--- src/rtl/telecom_rx_pkg.sv ---
// rtl/telecom_rx_pkg.sv - shared defaults, types and helpers for the rx bit recovery front-end
package telecom_rx_pkg;

    localparam int OVS_DEFAULT         = 8;
    localparam int LOCK_EDGES_DEFAULT  = 4;
    localparam int LOS_CYCLES_DEFAULT  = 64;
    localparam int SYNC_STAGES_DEFAULT = 2;

    typedef logic [15:0] edge_cnt_t;

    function automatic logic maj3(input logic [2:0] v);
        return (v[0] & v[1]) | (v[0] & v[2]) | (v[1] & v[2]);
    endfunction

endpackage

--- src/rtl/rx_bit_recovery_if.sv ---
// rtl/rx_bit_recovery_if.sv - line pair in, recovered bit stream and status out
interface rx_bit_recovery_if;
    import telecom_rx_pkg::*;

    logic      rxp_n;
    logic      rxn_n;
    logic      bit_out;
    logic      bit_valid;
    logic      locked;
    logic      sig_lost;
    edge_cnt_t edge_cnt;

    // slave: the recovery block; master: whatever drives the line and consumes bits
    modport slave (
        input  rxp_n,
        input  rxn_n,
        output bit_out,
        output bit_valid,
        output locked,
        output sig_lost,
        output edge_cnt
    );

    modport master (
        output rxp_n,
        output rxn_n,
        input  bit_out,
        input  bit_valid,
        input  locked,
        input  sig_lost,
        input  edge_cnt
    );

endinterface

--- src/rtl/sync_ff.sv ---
// rtl/sync_ff.sv - STAGES-deep single-bit synchroniser, async active-high reset
module sync_ff #(
    parameter int STAGES = 2
) (
    input  logic clk_i,
    input  logic rst_i,
    input  logic d_i,
    output logic q_o
);

    logic [STAGES-1:0] sr_q;

    always_ff @(posedge clk_i or posedge rst_i) begin
        if (rst_i) begin
            sr_q <= '0;
        end else begin
            sr_q <= {sr_q[STAGES-2:0], d_i};
        end
    end

    assign q_o = sr_q[STAGES-1];

endmodule

--- src/rtl/rx_bit_recovery.sv ---
// rtl/rx_bit_recovery.sv - oversampled bit recovery with edge realignment, lock and LOS
module rx_bit_recovery
    import telecom_rx_pkg::*;
#(
    parameter int OVERSAMPLE  = OVS_DEFAULT,
    parameter int LOCK_EDGES  = LOCK_EDGES_DEFAULT,
    parameter int LOS_CYCLES  = LOS_CYCLES_DEFAULT,
    parameter int SYNC_STAGES = SYNC_STAGES_DEFAULT
) (
    input logic              CLK,
    input logic              RST,
    rx_bit_recovery_if.slave rx
);

    localparam int PH_W   = $clog2(OVERSAMPLE);
    localparam int GOOD_W = $clog2(LOCK_EDGES + 1);
    localparam int INV_W  = $clog2(LOS_CYCLES + 1);

    typedef logic [PH_W-1:0]   ph_t;
    typedef logic [GOOD_W-1:0] good_t;
    typedef logic [INV_W-1:0]  inv_t;

    localparam ph_t   PH_LAST  = ph_t'(OVERSAMPLE - 1);
    localparam ph_t   PH_HALF  = ph_t'(OVERSAMPLE / 2);
    localparam good_t GOOD_MAX = good_t'(LOCK_EDGES);
    localparam inv_t  INV_MAX  = inv_t'(LOS_CYCLES);

    logic p_s;
    logic n_s;

    sync_ff #(.STAGES(SYNC_STAGES)) u_sync_p (
        .clk_i (CLK),
        .rst_i (RST),
        .d_i   (rx.rxp_n),
        .q_o   (p_s)
    );

    sync_ff #(.STAGES(SYNC_STAGES)) u_sync_n (
        .clk_i (CLK),
        .rst_i (RST),
        .d_i   (rx.rxn_n),
        .q_o   (n_s)
    );

    logic      dec_q,    dec_d;
    logic      lvl_q;
    ph_t       ph_q,     ph_d;
    logic [2:0] hist_q,  hist_d;
    good_t     good_q,   good_d;
    inv_t      inv_q,    inv_d;
    logic      locked_q, locked_d;
    logic      lost_q,   lost_d;
    logic      bv_q,     bv_d;
    logic      bo_q,     bo_d;
    edge_cnt_t ecnt_q,   ecnt_d;

    logic pair_valid;
    logic edge_det;
    logic sample;
    logic good_edge;

    // Legs are inverted: p_s=0/n_s=1 is a line 1; equal legs carry no information
    assign pair_valid = p_s ^ n_s;
    assign dec_d      = pair_valid ? ~p_s : dec_q;
    assign edge_det   = dec_q ^ lvl_q;
    assign sample     = (ph_q == PH_HALF) && !edge_det;
    assign good_edge  = (ph_q == PH_LAST) || (ph_q == '0) || (ph_q == ph_t'(1));
    assign hist_d     = {hist_q[1:0], dec_q};

    always_comb begin
        ph_d = ph_q;
        if (edge_det) begin
            ph_d = ph_t'(1);
        end else if (ph_q == PH_LAST) begin
            ph_d = '0;
        end else begin
            ph_d = ph_q + ph_t'(1);
        end
    end

    always_comb begin
        inv_d = inv_q;
        if (pair_valid) begin
            inv_d = '0;
        end else if (inv_q != INV_MAX) begin
            inv_d = inv_q + inv_t'(1);
        end
    end

    assign lost_d = (inv_d == INV_MAX);

    // LOS wins over edge bookkeeping so a coincident bad edge and LOS both leave lock at 0
    always_comb begin
        good_d = good_q;
        if (lost_d) begin
            good_d = '0;
        end else if (edge_det) begin
            if (!good_edge) begin
                good_d = '0;
            end else if (good_q != GOOD_MAX) begin
                good_d = good_q + good_t'(1);
            end
        end
    end

    assign locked_d = (good_d == GOOD_MAX) && !lost_d;
    assign bv_d     = sample && !lost_q;
    assign bo_d     = sample ? maj3(hist_q) : bo_q;
    assign ecnt_d   = ecnt_q + edge_cnt_t'(edge_det);

    always_ff @(posedge CLK or posedge RST) begin
        if (RST) begin
            dec_q    <= 1'b0;
            lvl_q    <= 1'b0;
            ph_q     <= '0;
            hist_q   <= '0;
            good_q   <= '0;
            inv_q    <= '0;
            locked_q <= 1'b0;
            lost_q   <= 1'b0;
            bv_q     <= 1'b0;
            bo_q     <= 1'b0;
            ecnt_q   <= '0;
        end else begin
            dec_q    <= dec_d;
            lvl_q    <= dec_q;
            ph_q     <= ph_d;
            hist_q   <= hist_d;
            good_q   <= good_d;
            inv_q    <= inv_d;
            locked_q <= locked_d;
            lost_q   <= lost_d;
            bv_q     <= bv_d;
            bo_q     <= bo_d;
            ecnt_q   <= ecnt_d;
        end
    end

    assign rx.bit_out   = bo_q;
    assign rx.bit_valid = bv_q;
    assign rx.locked    = locked_q;
    assign rx.sig_lost  = lost_q;
    assign rx.edge_cnt  = ecnt_q;

endmodule

--- src/flat_wrapper.sv ---
// flat-port wrapper written by rule: the top's interface ports become plain ports
module rx_bit_recovery_flat import telecom_rx_pkg::*;
#(
    parameter int OVERSAMPLE  = OVS_DEFAULT,
    parameter int LOCK_EDGES  = LOCK_EDGES_DEFAULT,
    parameter int LOS_CYCLES  = LOS_CYCLES_DEFAULT,
    parameter int SYNC_STAGES = SYNC_STAGES_DEFAULT
)
  (CLK, RST, rx_rxp_n, rx_rxn_n, rx_bit_out, rx_bit_valid, rx_locked, rx_sig_lost, rx_edge_cnt);
  rx_bit_recovery_if rx_i ();
  input logic CLK;
  input logic RST;
  input wire logic [$bits(rx_i.rxp_n)-1:0] rx_rxp_n;
  input wire logic [$bits(rx_i.rxn_n)-1:0] rx_rxn_n;
  output wire logic [$bits(rx_i.bit_out)-1:0] rx_bit_out;
  output wire logic [$bits(rx_i.bit_valid)-1:0] rx_bit_valid;
  output wire logic [$bits(rx_i.locked)-1:0] rx_locked;
  output wire logic [$bits(rx_i.sig_lost)-1:0] rx_sig_lost;
  output wire logic [$bits(rx_i.edge_cnt)-1:0] rx_edge_cnt;
  assign rx_i.rxp_n = rx_rxp_n;
  assign rx_i.rxn_n = rx_rxn_n;
  assign rx_bit_out = rx_i.bit_out;
  assign rx_bit_valid = rx_i.bit_valid;
  assign rx_locked = rx_i.locked;
  assign rx_sig_lost = rx_i.sig_lost;
  assign rx_edge_cnt = rx_i.edge_cnt;
  rx_bit_recovery #(.OVERSAMPLE(OVERSAMPLE), .LOCK_EDGES(LOCK_EDGES), .LOS_CYCLES(LOS_CYCLES), .SYNC_STAGES(SYNC_STAGES)) u_core (.CLK(CLK), .RST(RST), .rx(rx_i));
endmodule
--- config.mk ---
export PLATFORM = ihp-sg13g2
export DESIGN_NAME = rx_bit_recovery_flat
export DESIGN_NICKNAME = d
export VERILOG_FILES = /design/src/rtl/telecom_rx_pkg.sv /design/src/rtl/rx_bit_recovery_if.sv /design/src/rtl/sync_ff.sv /design/src/rtl/rx_bit_recovery.sv /design/src/flat_wrapper.sv
export SDC_FILE = /design/constraint.sdc
export NUM_CORES = 1
export LEC_CHECK = 0
export BUFFER_PORTS_ARGS = -buffer_cell sg13g2_buf_2
export CAP_MARGIN = 20
export CELL_PAD_IN_SITES_DETAIL_PLACEMENT = 0
export CELL_PAD_IN_SITES_GLOBAL_PLACEMENT = 2
export CORE_MARGIN = 20
export CORE_UTILIZATION = 41
export CTS_BUF_LIST = sg13g2_buf_4
export CTS_CLUSTER_DIAMETER = 150
export DETAILED_ROUTE_END_ITERATION = 8
export MAX_ROUTING_LAYER = Metal4
export PLACE_DENSITY_LB_ADDON = 0.15
export SYNTH_ARGS = -nofsm -noshare
export SYNTH_HDL_FRONTEND = slang
export SYNTH_HIERARCHICAL = 1
export SYNTH_SLANG_ARGS = --single-unit
export TNS_END_PERCENT = 100
--- constraint.sdc ---
create_clock -name CLK -period 1.2 [get_ports CLK]
set_input_delay 0.18 -clock CLK [delete_from_list [all_inputs] [get_ports CLK]]
set_output_delay 0.18 -clock CLK [all_outputs]
set_load 0.02 [all_outputs]
==> Word level (Yosys, flattened, before mapping) <==
Cells that the tools add are included.
{ "classes": {"n_div": 0, "eq_ne": 7, "n_reduce_logical": 9, "muxes": 8, "shifts": 0, "bitwise": 8, "n_addsub": 4, "mul": 0, "n_lt_le_gt_ge": 0} }
{ "op_table": {"columns": ["operator", "count"], "rows": [
  ["two-way mux 3 bit", 6],
  ["adder 16 x 1 -> 16 bit", 1],
  ["two-way mux 7 bit", 2],
  ["== test 3 bit (second input constant)", 3],
  ["adder 7 x 1 -> 7 bit (second input constant)", 1],
  ["== test 7 bit (second input constant)", 1],
  ["!= test 7 bit (second input constant)", 1],
  ["adder 3 x 1 -> 3 bit (second input constant)", 2],
  ["AND 1 bit", 3],
  ["== test 3 x 1 -> 1 bit (second input constant)", 1],
  ["logical AND 1 bit", 3],
  ["logical NOT 1 bit", 3],
  ["logical NOT 3 bit", 1],
  ["!= test 3 bit (second input constant)", 1],
  ["logical OR 1 bit", 2],
  ["OR 1 bit", 2],
  ["XOR 1 bit", 2],
  ["NOT 1 bit", 1]
]} }
{ "totals": {"memories": 0, "in_bits": 4, "out_inout_bits": 20, "register_bits": 42, "latch_bits": 0, "elab_cells": 49, "rom_bits": 0, "ram_bits": 0} }

==> Longest topological paths before layout <==
Gate-level depths: netlist of run 1.
{ "logic_depth": {"word_depth": 8, "mapped_depth": 4, "depth_no_buf": 4} }

==> Hierarchy <==
The synthesis of run 1 kept the hierarchy.
{ "by_module_without_submodules": {"columns": ["module", "area_each_um2", "cells_each", "instances", "seq_area_each_um2"], "rows": [
  ["rx_bit_recovery", 2897.6, 144, 1, 1812.6],
  ["sync_ff", 105.2, 3, 2, 98.0]
]} }

==> Least setup slack after synthesis of run 1 <==
OpenSTA, ideal clock, no wires.
{ "synth_path": {"path_kind": "reg2reg", "from": "register u_core/hist_q[0] (netlist name)", "to": "register u_core.ecnt_q[11] (netlist: u_core/rx.edge_cnt[11])", "period_less_slack_ns": 1.068, "slack_ns": 0.132, "required_ns": 1.075, "setup_time_ns": 0.125, "arrival_time_ns": 0.944, "stages_incl_launch_ff": 5, "n_path_buf": 0, "path_cell_list": "dfrbpq_1 -> xnor2_1 -> nor3_2 -> nand4_1 -> xnor2_1"} }
{ "synth_rtl": {"columns": ["item", "line", "rtl"], "rows": [
  ["end signal: assignment", "rx_bit_recovery.sv:135", "ecnt_q <= ecnt_d;"],
  ["end: declaration", "rx_bit_recovery.sv:55", "edge_cnt_t ecnt_q, ecnt_d;"]
]} }

==> Worst setup path in the final report of run 1 <==
{ "layout_path": {"from": "register u_core.ecnt_q[1] (netlist: u_core/rx.edge_cnt[1])", "to": "register u_core.ecnt_q[8] (netlist: u_core/rx.edge_cnt[8])"} }
{ "layout_between": {"elab_chain_len": 1} }
{ "layout_lines": {"columns": ["item", "line", "rtl"], "rows": [
  ["adder 16 x 1 -> 16 bit", "rx_bit_recovery.sv:109", "assign ecnt_d = ecnt_q + edge_cnt_t'(edge_det);"],
  ["named net u_core.ecnt_d[8]", "rx_bit_recovery.sv:55", null]
]} }
The timed path passes the listed nets, and every way through them passes these cells.
A chain may end at the register's enable or synchronous reset.

==> reports/metrics.yaml, run 1 <==
rsz0062_at_grt: "no"
antenna_found_initial: 0
seq_area_frac_synth_pct: 64.6
syn_area_sq_um: 3110
wl_per_cell_microns: 21.7
clockPowerShare_pct: 17.2
cp.depth: 5
worst-path-buf-inv: 1
drt_iter0_markers: 28
powerDensity_nw_per_um2: 993
hold_viol_final: 0
worstRegToRegCells: 5
startpoint_type: "flop"
switching_share_pct: 22.3
cts_tree: "done"
dpl.hpwl_microns: 3180
drive_above_1_share_pct: 17.6
dp.cells: 183
synth-simple-area-share_pct: 16.4
globalRouteOverflowTotal: 0
vias_per_cell: 5.68
cp_max_fo: 7
p_int_w: 0.00274
slew_headroom_pct: 89.3
p_total_w: 0.00353
ctsRootBufferMaster: "buf_4"
pin_count: 24
initial_core_util_pct: 43.0
min_period_ns: 1.05
worst_ep_arrival_time_ns: 1.16
cts_setup_buffers: 0
area_growth_pct: 14.5
p_switching_w: 0.000787
grt_pass1_wl_microns: 7120
cts_buffers: 9
synthCells: 150
dieHeight_microns: 127
place.gp.congestion: 0.612
clock_latency_ns: 0.23
cp_slowest_stage_delay_ns: 0.24
port-buffer-count: 23
core_area_sq_um: 7220
grt_pass1_vias: 1198
critical_path.top_delay_family: "simple AND/OR/NAND/NOR gates"
layout.cells.non_filler: 199
power_frac_seq_pct: 67.1
clkSinkCount: 41
end_kind: "flop"
holdPathStages: 1
synth_seq_cells: 41
synth_comb_area_leader: "simple AND/OR/NAND/NOR gates"
pwr-share-comb_pct: 15.6
netlist-cell-type-count: 22
status: "complete, no violations"
vdd_drop_max_uv: 3950
required_ns: 1.31
syn_area_per_cell_sq_um: 20.7
drv_cap: 0
tns_ns: 0
tap-cell-count: 0
drcViolationCount: 0
holdCritPathClass: "in -> reg"
synth_compound_area_share_pct: 4.38
vias: 1130
fanout_violations: 0
leakage_nw: 246
path_cells: "nand3_1 -> nor3_2 -> buf_1 -> nand2_1 -> xnor2_1"
drt_wl_total_microns: 4320
ctsResizeCount: 0
syn-num-nets: 154
setup_viol: 0
slew_violations: 0
dieWidth_microns: 127
tightest_slew_ns: 0.268
ff_latch_area_sq_um: 2010
cts_hold_buf: 0
n_antenna_cell: 0
criticalPathCategory: "reg -> reg"
grt_use_total_pct: 5.64
rows: 22
synth_xor_area_share_pct: 12.1
cp_slowest_cell: "nor3_2"
clk_pin_slew_ns: 0.04
nets: 198
fmax_ghz: 0.956
yosys_warnings: 6
htree_levels: 3
synthMuxAreaShare_pct: 0.584
n_fill_cell: 416
finalCritPeriodShare_pct: 87.2
clockBufferDepth: 2
drtPass1Iterations: 4
fin_worst_skew_ns: 0.00326
grt_max_degree: 9
die_area_sq_um: 16100
detail-route-antenna-nets: 0
multi_input_area_sq_um: 1040
## per-layer routing
metal | vias to the layer above | routed length, microns | track usage (%)
Metal1 | 633 | - | -
Metal2 | 495 | 2390 | 10.1
Metal3 | 2 | 1920 | 6.55
Metal4 | 0 | 17 | 0
Metal5 | - | 0 | -
## worst reg2reg max path: stages, from the launching register on
cell and delay (ns):
dfrbpq_1 0.23, nand3_1 0.15, nor3_2 0.24, buf_1 0.15, nand2_1 0.07, xnor2_1 0.09
## registers in the layout, indices dropped and copies added (netlist names)
register / count
u_core/dec_q: 1
u_core/u_sync_n/sr_q: 2
u_core/rx.bit_valid: 1
u_core/rx.sig_lost: 1
u_core/inv_q: 7
u_core/ph_q: 3
u_core/rx.locked: 1
u_core/rx.edge_cnt: 16
u_core/good_q: 3
u_core/u_sync_p/sr_q: 2
u_core/hist_q: 3
u_core/rx.bit_out: 1
## Yosys cell counts
cell / n / area [sq um]
and4_1: 2 / 29.0
nand4_1: 5 / 54.4
xnor2_1: 20 / 290
and2_1: 3 / 27.2
nor2_1: 12 / 87.1
nand2b_1: 1 / 9.07
xor2_1: 6 / 87.1
dfrbpq_1: 41 / 2010
a21oi_1: 10 / 90.7
nor4_1: 1 / 10.9
mux2_1: 1 / 18.1
inv_1: 8 / 43.5
inv_2: 2 / 14.5
o21ai_1: 5 / 45.4
nor3_1: 4 / 36.3
nor2b_1: 1 / 9.07
or2_1: 2 / 18.1
nand2_1: 13 / 94.3
and3_1: 1 / 12.7
nor3_2: 1 / 16.3
nand3_1: 10 / 90.7
or4_1: 1 / 14.5
## final cells by class
cell class	count	share of cell area [%]
Timing Repair Buffer	33	7.90
Sequential cell	41	56.5
Clock inverter	7	1.07
Clock buffer	9	3.67
Inverter	10	1.63
Multi-Input combinational cell	99	29.3
## stage by stage
stage	instance area, sq um	hold slack (ns)	setup WS, ns	utilization, %
6_report	3560	0.0376	0.154	49.2
4_1_cts	3560	0.0268	0.138	49.2
5_1_grt	3560	0.0156	0.0487	49.2
2_1_floorplan	3110	0.184	0.132	-
3_3_place_gp	3390	0.184	0.168	46.9
3_5_place_dp	3390	0.184	0.156	46.9
## power by group through the flow
stage                     clock, W  combinational [W]  sequential, W
final                     0.000609           0.000552        0.00237
after global routing      0.000679           0.000620        0.00239
after CTS                 0.000628           0.000566        0.00237
after detailed placement         0           0.000559        0.00239
after global placement           0           0.000552        0.00237
after floorplan                  0           0.000298        0.00244
## logic make-up (layout without fill, tap and decap cells)
group,Yosys count,count (layout)
and+or+nand+nor,57,57
DFF,41,41
xor gates and xnor gates,26,26
AOI/OAI and AO/OA,15,15
buffers and inverters,10,59
muxes,1,1
## layout by cell type (no fill, tap or decap)
| cell | instances |
|---|---|
| nor4_1 | 1 |
| nand4_1 | 5 |
| nor3_2 | 1 |
| xor2_1 | 6 |
| and3_1 | 1 |
| nor2b_1 | 1 |
| dfrbpq_1 | 41 |
| mux2_1 | 1 |
| xnor2_1 | 20 |
| nand3_1 | 10 |
| buf_2 | 23 |
| and4_1 | 2 |
| buf_4 | 9 |
| nor3_1 | 4 |
| inv_2 | 2 |
| inv_1 | 15 |
| a21oi_1 | 10 |
| o21ai_1 | 5 |
| nor2_1 | 12 |
| or4_1 | 1 |
| nand2b_1 | 1 |
| and2_1 | 3 |
| or2_1 | 2 |
| nand2_1 | 13 |
| buf_1 | 10 |
## path summary, 6_finish.rpt
check                                   startpoint                 endpoint  slack (ns)
min reg2reg                u_core/u_sync_p/sr_q[0]  u_core/u_sync_p/sr_q[1]        0.20
max in group asynchronous                      RST    u_core/rx.edge_cnt[8]        0.60
min in group asynchronous                      RST  u_core/u_sync_n/sr_q[0]        0.16
min                                       rx_rxn_n  u_core/u_sync_n/sr_q[0]        0.04
max                          u_core/rx.edge_cnt[1]    u_core/rx.edge_cnt[8]        0.15
max reg2reg                  u_core/rx.edge_cnt[1]    u_core/rx.edge_cnt[8]        0.15
No activity file was read; power rests on OpenSTA's default activity.
==> run 2, diff against run 1 <==
Settings changed: ABC_AREA set to 1, BUFFER_PORTS_ARGS -buffer_cell sg13g2_buf_2 to -buffer_cell sg13g2_buf_4, CORE_UTILIZATION 41 to 40.
==> run 2 against run 1 <==
Compared with the run above: first-iteration DRC count grew 54%; power shrank 0.41%; combinational power grew 19%; sequential share of layout area shrank 6.5 points; via count grew 13%; critical path depth grew 6; register-to-register slack lost 0.33 ns; final cell count grew 27%; core utilization grew 6.4 points; flip-flop and latch count is the same; the run now ends with negative setup slack unresolved; wire length grew 7.4%; final area grew 14%.
==> reports/metrics.yaml, run 2 <==
leakage_nw: 222
cts_hold_buf: 0
gr-max-usage-layer: "Metal2"
path_cells: "inv_2 -> nand2_2 -> nand4_1 -> nor3_2 -> nand4_1 -> nor3_2 -> nand4_1 -> buf_2 -> nor3_2 -> buf_1 -> nor2_2"
metal3_length_microns: 2090
seq_area_frac_synth_pct: 65.3
grt.metal4_usage_pct: 0
fmax_ghz: 0.728
clk_pin_slew_ns: 0.04
synth_top_cell_area_share_pct: 65.3
vias: 1279
nets: 251
clkSinkCount: 41
tightest_slew_ns: 0.219
clock_latency_ns: 0.23
wl_metal2_microns: 2550
timing.rr.start: "u_core/dec_q"
detail-route-antenna-nets: 0
end_kind: "flop"
gr-usage-metal2_pct: 9.97
final_cell_mix: "buf_1, dfrbpq_1, buf_4, inv_1, nor2_1"
wl_per_cell_microns: 18.4
syn-num-nets: 169
die_area_sq_um: 16300
grt_pass1_wl_microns: 7260
status: "finished with violations"
rsz0062_at_grt: "yes"
drive_above_1_share_pct: 28.2
worstRegToRegCells: 11
startpoint_type: "flop"
required_ns: 1.31
worst_ep_arrival_time_ns: 1.49
largest_reg_flops: 16
r2r-end: "u_core/rx.edge_cnt[13]"
cp_slowest_stage_delay_ns: 0.20
rows: 22
synthTopCellsByArea: "dfrbpq_1, nor2_1, inv_1, xnor2_1, nand2_1"
syn_area_sq_um: 3070
min_period_ns: 1.37
dieHeight_microns: 128
cp.depth: 11
fin_worst_skew_ns: 0.00608
layout_commonest_cell: "buf_1"
finalHoldWorstSlack_ns: 0.0404
yosys_warnings: 6
area_growth_pct: 31.5
core_area_sq_um: 7260
reg2reg_slack_ns: -0.17
slew_headroom_pct: 91.3
ctsRootBufferMaster: "buf_4"
drv_cap: 0
initial_core_util_pct: 42.3
synthCells: 165
htree_levels: 3
vdd_drop_max_uv: 6890
critPathLaunch: "u_core/dec_q"
cts_tree: "done"
cp_max_fo: 3
grt_use_total_pct: 5.87
wl_metal4_microns: 7
drtPass1Iterations: 4
netlist-cell-type-count: 22
cts_buffers: 9
drt_wl_total_microns: 4640
holdCritPathClass: "in -> reg"
post_dp_cell_area_sq_um: 3710
yosys.cell_count.top_type: "dfrbpq_1"
grt_use_metal3_pct: 7.20
ys_top_cells_by_count: "dfrbpq_1, inv_1, nor2_1"
setup_viol: 8
syn_area_per_cell_sq_um: 18.6
vias_per_cell: 5.08
globalRouteOverflowTotal: 0
fin_ws_ns: -0.174
finalCritPeriodShare_pct: 114
drcViolationCount: 0
design_area_sq_um: 4040
synth_seq_cells: 41
worst-path-buf-inv: 3
cp_slowest_cell: "dfrbpq_2"
grt_pass1_vias: 1288
antenna_found_initial: 0
criticalPathCategory: "reg -> reg"
slew_violations: 0
place.gp.congestion: 0.614
grt_max_degree: 9
pin_count: 24
powerDensity_nw_per_um2: 870
fanout_violations: 0
dieWidth_microns: 128
port-buffer-count: 23
critical_path.top_delay_family: "simple AND/OR/NAND/NOR gates"
n_antenna_cell: 0
drt_iter0_markers: 43
dpl.hpwl_microns: 3330
yosys.area.top_type: "dfrbpq_1"
violations: "negative setup slack"
tap-cell-count: 0
crit_path_end: "u_core/rx.edge_cnt[13]"
hold_viol_final: 0
clockBufferDepth: 2
synth_top_flop_cell: "dfrbpq_1"
run 2: cell types whose count changed after synthesis, moves of 3 or more:
cell     previous run  this run
inv_1               8        27
xnor2_1            20         8
a21oi_1            10         5
nor2b_1             1         6
nand3_1            10         5
nor3_1              4         9
nor2_1             12        21
xor2_1              6         3
run 2: area by class of cell:
class	count	area, sq um
clock buffer	9	131
clock inverter	7	38.1
fill	415	3220
inverter	31	185
multi-input combinational	93	978
sequential	41	2020
timing repair buffer	71	691
run 2: worst reg2reg max path: cells and delay by family (launching register included):
family	cells	stage delay, ns
buffers and inverters	3	0.25
DFF	1	0.20
and+or+nand+nor	8	0.81
run 2: report_power, final:
| part | switching [W] | internal, W | total (W) |
|---|---|---|---|
| clock | 0.000309 | 0.000293 | 0.000602 |
| sequential | 0.0000923 | 0.00217 | 0.00226 |
| combinational | 0.000333 | 0.000322 | 0.000655 |
| total | 0.000734 | 0.00278 | 0.00352 |
run 2: routing by layer:
| metal | up-vias | share of wire [%] |
|---|---|---|
| Metal5 | - | 0 |
| Metal4 | 0 | 0.15 |
| Metal3 | 2 | 45 |
| Metal2 | 555 | 55 |
| Metal1 | 722 | - |
run 2: worst min path at each step:
stage | start | endpoint | slack, ns | cells past startpoint
final | rx_rxp_n | u_core/u_sync_p/sr_q[0] | 0.04 | 1
after global routing | rx_rxn_n | u_core/u_sync_n/sr_q[0] | 0.009 | 1
after CTS | rx_rxp_n | u_core/u_sync_p/sr_q[0] | 0.03 | 1
after detailed placement | u_core/u_sync_p/sr_q[0] | u_core/u_sync_p/sr_q[1] | 0.19 | 0
after global placement | u_core/u_sync_n/sr_q[0] | u_core/u_sync_n/sr_q[1] | 0.18 | 0
after floorplan | u_core/u_sync_n/sr_q[0] | u_core/u_sync_n/sr_q[1] | 0.18 | 0
run 2: logic make-up (layout without fill, tap and decap cells):
logic type                Yosys count  after routing  share of synthesized area [%]
and+or+nand+nor                    69             69                           19.5
AOI/OAI and AO/OA                  13             13                           4.25
xor gates and xnor gates           11             11                           5.19
buffers and inverters              31            118                           5.73
DFF                                41             41                           65.3
run 2: what timing repair did:
| action | 4_1_cts | 5_1_grt |
|---|---|---|
| pin swaps | 6 | 5 |
| gates resized for setup | 6 | 16 |
| endpoints found under the setup margin | 8 | 13 |
| endpoints found under the hold margin | 0 | 0 |
| setup buffers | 3 | 8 |
run 2: stage by stage:
| stage | total power, W | setup WS (ns) | instances | setup TNS (ns) | util (%) |
|---|---|---|---|---|---|
| after floorplan | 0.00262 | -0.401 | 165 | -1.78 | - |
| after global placement | 0.00291 | -0.134 | 225 | -0.610 | 51.0 |
| after detailed placement | 0.00292 | -0.184 | 225 | -0.770 | 51.0 |
| after CTS | 0.00354 | -0.157 | 244 | -0.859 | 53.9 |
| after global routing | 0.00368 | -0.310 | 252 | -2.18 | 55.6 |
| final | 0.00352 | -0.174 | 252 | -0.861 | 55.6 |
